===== src/rtl/pc_sequencer_pkg.sv =====
// Shared encodings for the PC sequencer: next-PC select ops and FSM states.
package pc_sequencer_pkg;

    localparam int unsigned OP_W    = 3;
    localparam int unsigned STATE_W = 2;

    // Next-PC select; codes 5..7 are unused and fall back to sequential.
    typedef enum logic [OP_W-1:0] {
        OP_SEQ    = 3'd0,
        OP_BRANCH = 3'd1,
        OP_JUMP   = 3'd2,
        OP_CALL   = 3'd3,
        OP_RET    = 3'd4
    } op_e;

    typedef enum logic [STATE_W-1:0] {
        S_IDLE   = 2'd0,
        S_RUN    = 2'd1,
        S_HALTED = 2'd2
    } state_e;

endpackage


===== src/rtl/pc_sequencer_return_stack.sv =====
// Hardware return-address stack: LIFO of DEPTH entries, pointer reset only.
module return_stack #(
    parameter int unsigned WIDTH = 8,
    parameter int unsigned DEPTH = 4
) (
    input  logic             clk,
    input  logic             reset_n,
    input  logic             push,
    input  logic             pop,
    input  logic [WIDTH-1:0] push_data,
    output logic [WIDTH-1:0] pop_data,
    output logic             full,
    output logic             empty
);

    localparam int unsigned IDX_W = $clog2(DEPTH);
    localparam int unsigned SP_W  = IDX_W + 1;

    logic [SP_W-1:0]  sp_q;
    logic [SP_W-1:0]  sp_d;
    logic [SP_W-1:0]  sp_m1;
    logic [IDX_W-1:0] wr_idx;
    logic [IDX_W-1:0] rd_idx;
    logic [WIDTH-1:0] mem_q [DEPTH];
    logic [WIDTH-1:0] mem_d [DEPTH];

    // Pointer decode: write at sp, read the most recent entry at sp-1.
    always_comb begin
        full     = (sp_q == SP_W'(DEPTH));
        empty    = (sp_q == '0);
        sp_m1    = sp_q - SP_W'(1);
        wr_idx   = sp_q[IDX_W-1:0];
        rd_idx   = sp_m1[IDX_W-1:0];
        pop_data = mem_q[rd_idx];
    end

    // Push/pop update; requests against a full/empty stack are dropped.
    always_comb begin
        sp_d  = sp_q;
        mem_d = mem_q;
        if (push && !full) begin
            mem_d[wr_idx] = push_data;
            sp_d          = sp_q + SP_W'(1);
        end else if (pop && !empty) begin
            sp_d = sp_m1;
        end
    end

    // Stack pointer with asynchronous reset.
    always_ff @(posedge clk or negedge reset_n) begin
        if (!reset_n) sp_q <= '0;
        else          sp_q <= sp_d;
    end

    // Entry storage; contents are don't-care after reset.
    always_ff @(posedge clk) begin
        mem_q <= mem_d;
    end

endmodule


===== src/rtl/pc_sequencer.sv =====
// Program-counter stage: FSM, next-PC mux, PC register and return stack.
module pc_sequencer
    import pc_sequencer_pkg::*;
#(
    parameter int unsigned       WIDTH        = 8,
    parameter logic [WIDTH-1:0]  RESET_VECTOR = WIDTH'(0),
    parameter int unsigned       STACK_DEPTH  = 4
) (
    input  logic             clk,
    input  logic             reset_n,
    input  logic             run,
    input  logic             halt,
    input  logic [OP_W-1:0]  op,
    input  logic             take,
    input  logic [WIDTH-1:0] offset,
    input  logic [WIDTH-1:0] target,
    output logic [WIDTH-1:0] pc,
    output logic [WIDTH-1:0] pc_plus1,
    output logic             halted,
    output logic             stack_err
);

    state_e           state_q;
    state_e           state_d;
    logic [WIDTH-1:0] pc_q;
    logic [WIDTH-1:0] pc_d;
    logic             halted_q;
    logic             halted_d;
    logic             stack_err_q;
    logic             stack_err_d;

    logic             active_c;
    logic             fault_c;
    logic             push_c;
    logic             pop_c;
    logic             stk_full;
    logic             stk_empty;
    logic [WIDTH-1:0] stk_pop_data;

    return_stack #(
        .WIDTH (WIDTH),
        .DEPTH (STACK_DEPTH)
    ) u_return_stack (
        .clk       (clk),
        .reset_n   (reset_n),
        .push      (push_c),
        .pop       (pop_c),
        .push_data (pc_plus1),
        .pop_data  (stk_pop_data),
        .full      (stk_full),
        .empty     (stk_empty)
    );

    // An op is live on an advancing cycle outside HALTED; halt masks faults.
    always_comb begin
        pc_plus1 = pc_q + WIDTH'(1);
        active_c = run && (state_q != S_HALTED);
        fault_c  = active_c && !halt &&
                   (((op == OP_CALL) && stk_full) || ((op == OP_RET) && stk_empty));
    end

    // State register.
    always_ff @(posedge clk or negedge reset_n) begin
        if (!reset_n) state_q <= S_IDLE;
        else          state_q <= state_d;
    end

    // Next state: the first advancing edge leaves IDLE; halt or fault stops for good.
    always_comb begin
        state_d = state_q;
        case (state_q)
            S_IDLE, S_RUN: begin
                if (run) begin
                    if (halt || fault_c) state_d = S_HALTED;
                    else                 state_d = S_RUN;
                end
            end
            S_HALTED: state_d = S_HALTED;
            default:  state_d = S_HALTED;
        endcase
    end

    // Next-PC mux, stack requests and sticky flags.
    always_comb begin
        pc_d        = pc_q;
        push_c      = 1'b0;
        pop_c       = 1'b0;
        stack_err_d = stack_err_q;
        halted_d    = (state_d == S_HALTED);
        if (active_c && !halt) begin
            if (fault_c) begin
                stack_err_d = 1'b1;
            end else begin
                case (op)
                    OP_BRANCH: pc_d = take ? (pc_q + offset) : pc_plus1;
                    OP_JUMP:   pc_d = target;
                    OP_CALL: begin
                        push_c = 1'b1;
                        pc_d   = target;
                    end
                    OP_RET: begin
                        pop_c = 1'b1;
                        pc_d  = stk_pop_data;
                    end
                    default:   pc_d = pc_plus1;
                endcase
            end
        end
    end

    // Output registers.
    always_ff @(posedge clk or negedge reset_n) begin
        if (!reset_n) begin
            pc_q        <= RESET_VECTOR;
            halted_q    <= 1'b0;
            stack_err_q <= 1'b0;
        end else begin
            pc_q        <= pc_d;
            halted_q    <= halted_d;
            stack_err_q <= stack_err_d;
        end
    end

    assign pc        = pc_q;
    assign halted    = halted_q;
    assign stack_err = stack_err_q;

endmodule


===== config.mk =====
export PLATFORM = asap7
export DESIGN_NAME = pc_sequencer
export DESIGN_NICKNAME = d
export VERILOG_FILES = /design/src/rtl/pc_sequencer_pkg.sv /design/src/rtl/pc_sequencer_return_stack.sv /design/src/rtl/pc_sequencer.sv
export SDC_FILE = /design/constraint.sdc
export NUM_CORES = 1
export LEC_CHECK = 0
export ABC_AREA = 1
export BUFFER_PORTS_ARGS = -buffer_cell BUFx4_ASAP7_75t_R
export CAP_MARGIN = 20
export CORE_UTILIZATION = 35
export CORNER = TC
export CTS_CLUSTER_DIAMETER = 10
export DETAILED_ROUTE_END_ITERATION = 12
export GPL_TIMING_DRIVEN = 0
export SLEW_MARGIN = 20
export SYNTH_ARGS = -nofsm -noshare
export SYNTH_HDL_FRONTEND = slang
export SYNTH_SLANG_ARGS = --single-unit

===== constraint.sdc =====
# times in ps, capacitances in fF
create_clock -name clk -period 590 [get_ports clk]
set_input_delay 88.5 -clock clk [delete_from_list [all_inputs] [get_ports clk]]
set_output_delay 88.5 -clock clk [all_outputs]
set_load 5 [all_outputs]

* Word level (Yosys, flattened, before mapping)
Cells that the tools add are included.
** Word-level totals
- Register bits after elaboration :: 47
- Input bits :: 24
- Output and inout port bits :: 18
- Word-level logic and storage cells :: 66
** Operators by class
- Add/sub/neg operators :: 4
- Magnitude comparators :: 3
- Eq/ne operators :: 8
- Muxes and demuxes :: 19
- Bitwise operators :: 3
- Reduce and logical (&&, ||, !) cells :: 20
** Operator list (count)
- $bwmux W32 :: 1
- $mux W8 :: 4
- $pmux W8 S3 :: 1
- $bmux W8 S2 :: 1
- $demux W8 S2 :: 1
- $add A8 B1 Y8 const B :: 1
- $add A8 B8 Y8 :: 1
- $logic_and A1 B1 Y1 :: 8
- $eq A3 B2 Y1 const B :: 2
- $eq A3 B3 Y1 const B :: 2
- $ge A3 B3 Y1 const B :: 2
- $mux W1 :: 6
- $mux W2 :: 3
- $mux W3 :: 2
- $not A2 Y3 :: 2
- $reduce_and A2 Y1 :: 2
- $reduce_or A2 Y1 :: 2
- $add A3 B1 Y3 const B :: 1
- $eq A3 B1 Y1 const B :: 1
- $logic_not A1 Y1 :: 3
- $logic_not A3 Y1 :: 1
- $lt A3 B1 Y1 const B :: 1
- $sub A3 B1 Y3 const B :: 1
- $eq A2 B1 Y1 const B :: 1
- 6 further kinds :: 7

* Longest topological paths before layout
Gate-level depths: netlist of the first run.
- Depth in word-level cells :: 9
- Mapped depth :: 12
- Gate-level depth less buffers :: 10

* Hierarchy
A second synthesis of the first run with hierarchy kept.
** Second synthesis, totals
- Cells, all modules :: 373
- Area total of the unflattened synthesis :: 46.394 µm²
** Modules (own cells, without submodules)
- return_stack :: times used 1, cells an instance 188, area an instance 25.063 µm², seq. area each 10.468 µm²
- pc_sequencer :: times used 1, cells an instance 185, area an instance 21.331 µm², seq. area each 4.170 µm²

* Worst setup path after synthesis of the first run
No wires, ideal clock.
- Path type :: reg-to-output
- From :: register pc_q[0], in the netlist pc[0]
- To :: output pc_plus1[7]
- Arrival :: 292.0 ps
- Data required time :: 501.5 ps
- Slack :: 209.5 ps
- Cell stages (with the launch flop) :: 9
- Path buffers :: 1
- Path through :: DFFASRHQNx1 BUFx2 NOR2x1 NAND2x1 NOR2x1 NAND3x1 OAI21x1 NAND2x1 INVx1
** Between the ends
- Longest elaborated chain between the ends :: 1
** RTL lines
- from (decl) :: RTL line pc_sequencer.sv:25 : logic [WIDTH-1:0] pc_q;
- from (signal assigned) :: RTL line pc_sequencer.sv:118 : pc_q <= pc_d;
- $add A8 B1 Y8 :: RTL line pc_sequencer.sv:56 : pc_plus1 = pc_q + WIDTH'(1);
- to (decl) :: RTL line pc_sequencer.sv:18 : output logic [WIDTH-1:0] pc_plus1,
No other way between the ends.

* Worst setup path in the final report of the first run
Same ends and word-level chain as after synthesis.

==> results of run 1 <==
cell usage after synthesis (2+ instances only):
cell type / number
INVx1: 70
NAND2x1: 54
OAI21x1: 39
DFFHQNx1: 32
NOR2x1: 32
AO21x1: 17
AOI21x1: 17
DFFASRHQNx1: 14
OA21x2: 12
AO22x1: 11
XNOR2x2: 9
AND3x1: 8
XOR2x2: 8
AOI22x1: 6
NAND3x1: 6
BUFx2: 5
BUFx6f: 4
OR3x1: 4
AOI211x1: 3
BUFx12f: 3
NOR3x1: 3
OR2x2: 3
AND2x2: 2
AND4x1: 2
INVx4: 2
worst max-delay path by stage:
stage / start / end / depth (start not counted)
after floorplan: pc[0] / pc_plus1[7] / 8
after global placement: op[0] / u_return_stack.sp_q[2] / 11
after global routing: pc[0] / pc_plus1[7] / 9
after detailed placement: op[0] / u_return_stack.sp_q[2] / 11
final: pc[0] / pc_plus1[7] / 9
after CTS: pc[0] / pc_plus1[7] / 9
cell type report:
| type | instances | share of cell area (%) |
|---|---|---|
| multi-input combinational | 242 | 48.8 |
| sequential | 46 | 27.1 |
| timing repair buffer | 40 | 7.56 |
| inverter | 73 | 6.10 |
| tap | 84 | 4.54 |
| buffer | 13 | 3.37 |
| clock buffer | 6 | 1.16 |
| tie | 14 | 1.13 |
| clock inverter | 2 | 0.270 |
sequential cells by signal, summed over array words and instances (netlist names):
signal                flops
halted                    1
u_return_stack.mem_q     32
u_return_stack.sp_q       3
stack_err                 1
state_q                   1
pc                        8
report_power, final:
group | internal [mW] | switching (mW)
Clock | 0.0199 | 0.0311
Combinational | 0.0811 | 0.129
Sequential | 0.102 | 0.00907
routing by layer:
metal	share of wire [%]	GRT usage (%)	up-vias	routed length (um)
M1	-	-	1298	-
M2	42	14.8	1709	380
M3	50	13.5	128	456
M4	5.6	1.52	31	51
M5	2.7	1.64	0	25
M6	0	0	0	0
M7	0	0	-	0
cell families after synthesis:
| kind of cell | synth area share, % |
|---|---|
| other cells | 0.0948 |
| buf+inv | 11.1 |
| xor+xnor | 5.91 |
| compound gates | 26.8 |
| simple gates | 24.0 |
| fa+ha+maj | 0.442 |
| flops | 31.7 |
cell usage in the layout, fill, tap and decap left out, drive strengths merged, types with 9 or more instances in the layout:
cell,synthesis,layout
AO21,17,17
AO22,11,11
AOI21,17,17
BUF,13,59
DFFASRHQN,14,14
DFFHQN,32,32
INV,73,75
NAND2,55,55
NOR2,33,33
OA21,12,12
OAI21,39,39
TIEHI,1,14
XNOR2,9,9
critical path, stage by stage, from the launching register on:
cell and delay (ps):
DFFASRHQNx1 64, BUFx2 35, NOR2x1 29, NAND2x1 24, NOR2x1 22, NAND3x1 18, OAI21x1 14, NAND2x1 38
INVx1 28, BUFx4 39
stage by stage:
step	util, %	hold slack [ps]	power, mW	area (um2)
finish	41.6	27.7	0.372	54.0
global route	41.6	27.0	0.387	54.0
CTS	41.6	28.9	0.376	54.0
detailed placement	41.0	64.2	0.327	53.2
global placement	41.0	64.4	0.326	53.2
floorplan	-	63.0	0.277	46.7
==> impl_metrics.py, run 1 <==
metrics = {
    "floorplanning": {
        "dieArea_um2": 182,
        "core-area_um2": 130,
        "die_y_um": 13.5,
        "start_util_pct": 35.5,
        "rows": 42,
        "io_pins": 42,
        "die_w_um": 13.5,
    },
    "timing": {
        "fin_skew_ps": 4.30,
        "fin_crit_sh_pct": 78.2,
        "slew_headroom_pct": 68.2,
        "setup_violations": 0,
        "rsz0062_at_grt": "false",
        "report.final.slew_viol_count": 0,
        "final.setup.tns_ps": 0,
        "report.final.hold_viol_count": 0,
        "fmax_mhz": 2170,
        "tightest_slew_ps": 102,
        "period_minus_slack_ps": 461,
        "setup_ws_ps": 129,
    },
    "drt": {
        "dr.pass1.iters": 3,
        "drt-total-wl_um": 914,
        "vias": 3166,
        "viasPerCell": 6.09,
        "drtAntennaViolNets": 0,
        "drcViolationCount": 0,
        "avgRoutedWirePerCell_um": 1.76,
        "drt_iter0_drc": 36,
    },
    "synth": {
        "synth_cell_types": 34,
        "syn_inst": 375,
        "ys_ff_latch": 46,
        "yosys-top-cells-area": "DFFHQNx1 (20%), DFFASRHQNx1 (12%), NAND2x1 (10%)",
        "async_flop_share_pct": 30.4,
        "seq_area_frac_synth_pct": 31.7,
        "synthesis.area_um2": 46.1,
        "yosysWarnings": 1,
        "yosys.area.top_type": "DFFHQNx1",
        "netlist.area_leader.share_pct": 20.2,
        "syn_area_per_cell_um2": 0.123,
        "synthFlopType": "DFFHQNx1",
    },
    "grt": {
        "grt.total_usage_pct": 6.48,
        "grt_pass1_wl_mm": 1.48,
        "overflow": 0,
        "grt_max_degree": 15,
        "first_global_vias": 3044,
    },
    "layout": {
        "fill_cells": 679,
        "antenna_cells": 0,
        "fin_cells": 520,
        "layout-drive-gt1-share_pct": 23.2,
        "multi_input_area_um2": 26.3,
        "seqCellArea_um2": 14.6,
        "final_nets": 460,
        "syn_to_final_growth_pct": 17.1,
    },
    "placement": {
        "post-place-cells": 512,
        "post-place-ws_ps": 177,
        "routabilityCongestion": 0.536,
        "dp.final_hpwl_um": 739,
        "portBuffers": 40,
    },
    "clocking": {
        "cts_tree": "built",
        "clkSinkCount": 46,
        "cts_root_buffer": "BUFx4",
        "cts_setup_buffers": 0,
        "cts_buffers": 5,
        "hold_buffers": 0,
        "clkLatencyLatePin_ps": 59,
        "cts_max_path_buffers": 2,
        "clkTransAtPathRegs_ps": 26,
        "htreeDepth": 2,
        "cts_resized": 0,
    },
    "job": {
        "drv_cap": 0,
    },
    "status": {
        "status": "complete, no violations",
    },
    "power": {
        "max-vdd-ir-drop_mv": 1.39,
        "p_per_area_nw_per_um2": 6890,
        "power.leakage_nw": 45.6,
    },
    "setup_path": {
        "r2r-end": "u_return_stack.mem_q[15]",
        "cp_data_arrival_time_ps": 373,
        "rr_worst_depth": 9,
        "end_kind": "primary output",
        "cp-start-kind": "flop",
        "worst-setup-path-type": "flop to primary output",
        "r2r_start": "u_return_stack.sp_q[0]",
        "crit_required_ps": 501,
        "r2r_slack_ps": 223,
        "cp_max_fo": 7,
    },
    "min_path": {
        "hold_class": "primary input to asynchronous set/reset pin",
    },
}
Note: power is estimated with default switching activity, not from simulation.
==> run 2: changes to the inputs <==
==> constraint.sdc (replaced) <==
# times in ps, capacitances in fF
create_clock -name clk -period 450 [get_ports clk]
set_input_delay 67.5 -clock clk [delete_from_list [all_inputs] [get_ports clk]]
set_output_delay 67.5 -clock clk [all_outputs]
set_load 5 [all_outputs]
==> impl_metrics.py, run 2 (synthesis results as in run 1) <==
metrics = {
    "layout": {
        "mostFrequentLayoutCells": "INVx1 (70), NAND2x1 (53), BUFx4 (45)",
        "final_nets": 460,
        "syn_to_final_growth_pct": 17.2,
        "regMostFlops": "u_return_stack.mem_q",
        "fill_cells": 678,
        "layout_commonest_cell": "INVx1",
        "layout-drive-gt1-share_pct": 23.4,
        "antenna_cells": 0,
        "largest_reg_flops": 32,
    },
    "drt": {
        "m4_length_um": 52,
        "drt_iter0_drc": 36,
        "dr.max_layer_used": "M5",
        "drt-total-wl_um": 916,
        "viasPerCell": 6.06,
        "vias": 3153,
        "avgRoutedWirePerCell_um": 1.76,
        "drtAntennaViolNets": 0,
        "m3_length_um": 457,
        "wl_m2_um": 381,
        "drcViolationCount": 0,
        "dr.pass1.iters": 3,
    },
    "setup_path": {
        "cp_max_fo": 7,
        "critPathCapture": "pc_plus1[7]",
        "crit_required_ps": 383,
        "end_kind": "primary output",
        "cp-start-kind": "flop",
        "startpoint": "pc[0]",
        "cp_data_arrival_time_ps": 357,
        "r2r-end": "u_return_stack.mem_q[15]",
        "r2r_slack_ps": 84,
        "rr_worst_depth": 9,
        "r2r_start": "u_return_stack.sp_q[0]",
        "worst-setup-path-type": "flop to primary output",
    },
    "placement": {
        "post-place-ws_ps": 57.6,
        "dp.final_hpwl_um": 739,
        "routabilityCongestion": 0.536,
        "portBuffers": 40,
    },
    "clocking": {
        "cts_tree": "built",
        "clkTransAtPathRegs_ps": 26,
        "htreeDepth": 2,
        "cts_root_buffer": "BUFx4",
        "clkSinkCount": 46,
        "cts_buffers": 5,
        "cts_max_path_buffers": 2,
        "clkLatencyLatePin_ps": 59,
    },
    "min_path": {
        "hold_class": "primary input to asynchronous set/reset pin",
    },
    "power": {
        "power_frac_clock_pct": 13.7,
        "p_int_mw": 0.266,
        "p_per_area_nw_per_um2": 9040,
        "p_sw_mw": 0.223,
        "seqPwrFrac_pct": 29.7,
        "max-vdd-ir-drop_mv": 1.82,
        "power.leakage_nw": 45.7,
        "pwr-share-comb_pct": 56.7,
        "p_sw_share_pct": 45.6,
    },
    "timing": {
        "rsz0062_at_grt": "false",
        "fin_crit_sh_pct": 94.2,
        "period_minus_slack_ps": 424,
        "final.setup.tns_ps": 0,
        "setup_violations": 0,
        "tightest_slew_ps": 102,
        "fin_skew_ps": 4.32,
        "fmax_mhz": 2360,
        "report.final.hold_viol_count": 0,
        "slew_headroom_pct": 68.2,
        "setup_ws_ps": 26.0,
        "report.final.slew_viol_count": 0,
    },
    "grt": {
        "grt_pass1_wl_mm": 1.48,
        "grt_max_degree": 15,
        "grt.total_usage_pct": 6.48,
        "first_global_vias": 3044,
        "overflow": 0,
    },
    "floorplanning": {
        "die_w_um": 13.5,
        "core-area_um2": 130,
        "dieArea_um2": 182,
        "io_pins": 42,
        "rows": 42,
        "start_util_pct": 35.5,
        "die_y_um": 13.5,
    },
    "status": {
        "status": "complete, no violations",
    },
    "job": {
        "drv_cap": 0,
    },
}
-- run 2: cell types whose count changed in the layout (fill, tap and decap cells not counted) --
cell	delta
NAND2x2	+1
NAND2x1	-1
-- run 2: area by class of cell --
class                           count  area, um2  area share, %
Tap cell                           84       2.45           4.53
Clock buffer                        6      0.627           1.16
Inverter                           73       3.30           6.09
Tie cell                           14      0.612           1.13
Timing Repair Buffer               40       4.08           7.55
Buffer                             13       1.82           3.37
Sequential cell                    46       14.6           27.1
Multi-Input combinational cell    242       26.4           48.8
Clock inverter                      2      0.146          0.270
-- run 2: metrics by stage --
step / hold slack, ps / power (mW) / area, um2 / util [%] / cells
floorplan: 46.3 / 0.364 / 46.7 / - / 388
global placement: 64.4 / 0.428 / 53.2 / 41.0 / 512
detailed placement: 64.2 / 0.428 / 53.2 / 41.0 / 512
CTS: 7.92 / 0.493 / 54.0 / 41.6 / 520
global route: 5.95 / 0.508 / 54.1 / 41.6 / 520
finish: 6.78 / 0.489 / 54.1 / 41.6 / 520
-- run 2: repair_timing --
action                                  4_1_cts  5_1_grt
resized for setup                             0        1
endpoints found under the setup margin        0        1
setup buffers                                 0        0
hold buffers                                  0        0
-- run 2: worst min path at each step --
stage,slack (ps),startpoint,endpoint
3_5_place_dp,64,u_return_stack.mem_q[3],u_return_stack.mem_q[3]
6_report,7,reset_n,halted
5_1_grt,6,reset_n,halted
4_1_cts,8,reset_n,halted
3_3_place_gp,64,u_return_stack.mem_q[3],u_return_stack.mem_q[3]
2_1_floorplan,46,reset_n,halted
-- run 2: layer usage --
layer  vias up  GRT usage, %
M1        1298             -
M2        1702          14.8
M3         122          13.5
M4          31          1.52
M5           0          1.64
M6           0             0
M7           -             0
-- run 2: power by group through the flow --
stage | logic, mW | clock network (mW) | registers, mW
after global placement | 0.278 | 0 | 0.150
after floorplan | 0.213 | 0 | 0.150
after detailed placement | 0.278 | 0 | 0.150
final | 0.277 | 0.0667 | 0.145
after CTS | 0.279 | 0.0678 | 0.145
after global routing | 0.292 | 0.0705 | 0.146
-- run 2: worst max-delay path, stage by stage (launching register included) --
cell	delay, ps
DFFASRHQNx1	64
BUFx2	35
NOR2x1	29
NAND2x1	24
NOR2x1	22
NAND3x1	18
OAI21x1	17
NAND2x2	27
INVx1	23
BUFx4	37
==> run 3: changes to the inputs <==
--- a/config.mk
+++ b/config.mk
@@ -8,11 +8,12 @@
 export ABC_AREA = 1
 export BUFFER_PORTS_ARGS = -buffer_cell BUFx4_ASAP7_75t_R
 export CAP_MARGIN = 20
-export CORE_UTILIZATION = 35
+export CORE_UTILIZATION = 59
 export CORNER = TC
 export CTS_CLUSTER_DIAMETER = 10
 export DETAILED_ROUTE_END_ITERATION = 12
 export GPL_TIMING_DRIVEN = 0
+export PLACE_DENSITY = 0.82
 export SLEW_MARGIN = 20
 export SYNTH_ARGS = -nofsm -noshare
 export SYNTH_HDL_FRONTEND = slang
==> impl_metrics.py, run 3 (synthesis results as in run 1) <==
metrics = {
    "clocking": {
        "hold_buffers": 0,
        "clkTransAtPathRegs_ps": 42,
        "htreeDepth": 2,
        "cts_tree": "built",
        "cts_root_buffer": "BUFx2",
        "clkLatencyLatePin_ps": 58,
        "clkSinkCount": 46,
        "cts_buffers": 5,
        "cts_max_path_buffers": 2,
    },
    "status": {
        "status": "complete, no violations",
    },
    "timing": {
        "fmax_mhz": 2350,
        "rsz0062_at_grt": "false",
        "tightest_slew_ps": 101,
        "fin_skew_ps": 6.39,
        "slew_headroom_pct": 68.3,
        "fin_crit_sh_pct": 94.6,
        "setup_violations": 0,
        "holdWs_ps": 5.49,
        "final.setup.tns_ps": 0,
        "period_minus_slack_ps": 426,
        "report.final.slew_viol_count": 0,
        "report.final.hold_viol_count": 0,
    },
    "floorplanning": {
        "dieArea_um2": 118,
        "die_w_um": 10.8,
        "rows": 32,
        "core-area_um2": 76.0,
        "start_util_pct": 60.7,
        "io_pins": 42,
        "die_y_um": 10.8,
    },
    "layout": {
        "layout-drive-gt1-share_pct": 23.4,
        "final_nets": 460,
        "mostFrequentLayoutCells": "INVx1 (70), NAND2x1 (53), BUFx4 (40)",
        "regMostFlops": "u_return_stack.mem_q",
        "layout_commonest_cell": "INVx1",
        "largest_reg_flops": 32,
        "syn_to_final_growth_pct": 16.3,
        "antenna_cells": 0,
    },
    "power": {
        "pwr-share-comb_pct": 55.5,
        "p_int_mw": 0.276,
        "p_sw_mw": 0.223,
        "max-vdd-ir-drop_mv": 2.91,
        "power_frac_clock_pct": 15.5,
        "p_sw_share_pct": 44.7,
        "seqPwrFrac_pct": 29.0,
        "p_per_area_nw_per_um2": 9300,
        "power.leakage_nw": 46.0,
    },
    "setup_path": {
        "cp_max_fo": 7,
        "r2r_start": "u_return_stack.sp_q[0]",
        "cp-start-kind": "flop",
        "r2r_slack_ps": 81,
        "worst-setup-path-type": "flop to primary output",
        "cp_data_arrival_time_ps": 358,
        "crit_required_ps": 383,
        "rr_worst_depth": 8,
        "end_kind": "primary output",
        "r2r-end": "u_return_stack.mem_q[23]",
    },
    "grt": {
        "grt.total_usage_pct": 9.28,
        "grtUsagem2_pct": 21.6,
        "grt_pass1_wl_mm": 1.43,
        "use_m4_pct": 1.57,
        "grt_util_m3_pct": 19.3,
        "grt_busiest_layer": "M2",
        "overflow": 0,
        "first_global_vias": 3061,
        "grt_max_degree": 15,
    },
    "min_path": {
        "hold_class": "primary input to asynchronous set/reset pin",
    },
    "drt": {
        "drt-total-wl_um": 858,
        "drcViolationCount": 0,
        "dr.pass1.iters": 4,
        "drtAntennaViolNets": 0,
        "viasPerCell": 6.43,
        "drt_iter0_drc": 42,
        "vias": 3215,
        "avgRoutedWirePerCell_um": 1.72,
    },
    "placement": {
        "dp.final_hpwl_um": 685,
        "routabilityCongestion": 0.570,
        "portBuffers": 40,
    },
    "job": {
        "drv_cap": 0,
    },
}
==> run 3: cell types whose count changed in the layout (fill, tap and decap cells not counted), sizes merged <==
| cell | delta |
|---|---|
| BUF | +1 |
| INV | -1 |
==> run 3: metrics by stage <==
step                      setup slack, ps  instance area, um2  utilization, %  cells  total power [mW]
after floorplan                      90.5                46.7               -    388             0.364
after global placement               64.7                52.6            69.2    492             0.424
after detailed placement             62.7                52.6            69.2    492             0.426
after CTS                            4.75                53.6            70.5    500             0.500
after global routing                 7.87                53.7            70.6    500             0.516
final                                24.3                53.7            70.6    500             0.499
==> run 3: final cells by class <==
class	count	area [um2]
fillers	428	22.4
inverters	73	3.30
multi-input cells	242	26.4
flip-flops and latches	46	14.6
repair buffers	40	4.08
clock buffers	7	0.875
clock inverters	1	0.0729
well taps	64	1.87
plain buffers	13	1.82
tie cells	14	0.612
==> run 3: timing repair <==
item | in CTS | in global routing
endpoints found under the setup margin | 0 | 1
gates resized for setup | 0 | 1
setup buffers | 0 | 0
==> run 3: worst max-delay path by stage <==
stage,start,endpoint,slack [ps]
after global routing,pc[0],pc_plus1[7],8
after global placement,op[0],u_return_stack.sp_q[2],65
final,pc[0],pc_plus1[7],24
after CTS,pc[0],pc_plus1[7],5
after floorplan,pc[0],pc_plus1[7],91
after detailed placement,op[0],u_return_stack.sp_q[2],63
==> run 3: power by group through the flow <==
| stage | Combinational (mW) | Clock [mW] | Sequential (mW) |
|---|---|---|---|
| finish | 0.277 | 0.0775 | 0.145 |
| global route | 0.290 | 0.0806 | 0.146 |
| CTS | 0.278 | 0.0773 | 0.145 |
| detailed placement | 0.276 | 0 | 0.150 |
| global placement | 0.275 | 0 | 0.149 |
| floorplan | 0.213 | 0 | 0.150 |
==> run 3: metal layers <==
metal / up-vias / wire length [um]
M7: - / 0
M6: 0 / 0
M5: 0 / 25
M4: 31 / 70
M3: 158 / 431
M2: 1728 / 331
M1: 1298 / -
==> run 3: worst max-delay path, cell delays in order (launching register included) <==
cell         delay [ps]
DFFASRHQNx1          66
BUFx2                35
NOR2x1               29
NAND2x1              24
NOR2x1               22
NAND3x1              18
OAI21x1              17
NAND2x2              28
INVx1                23
BUFx4                37
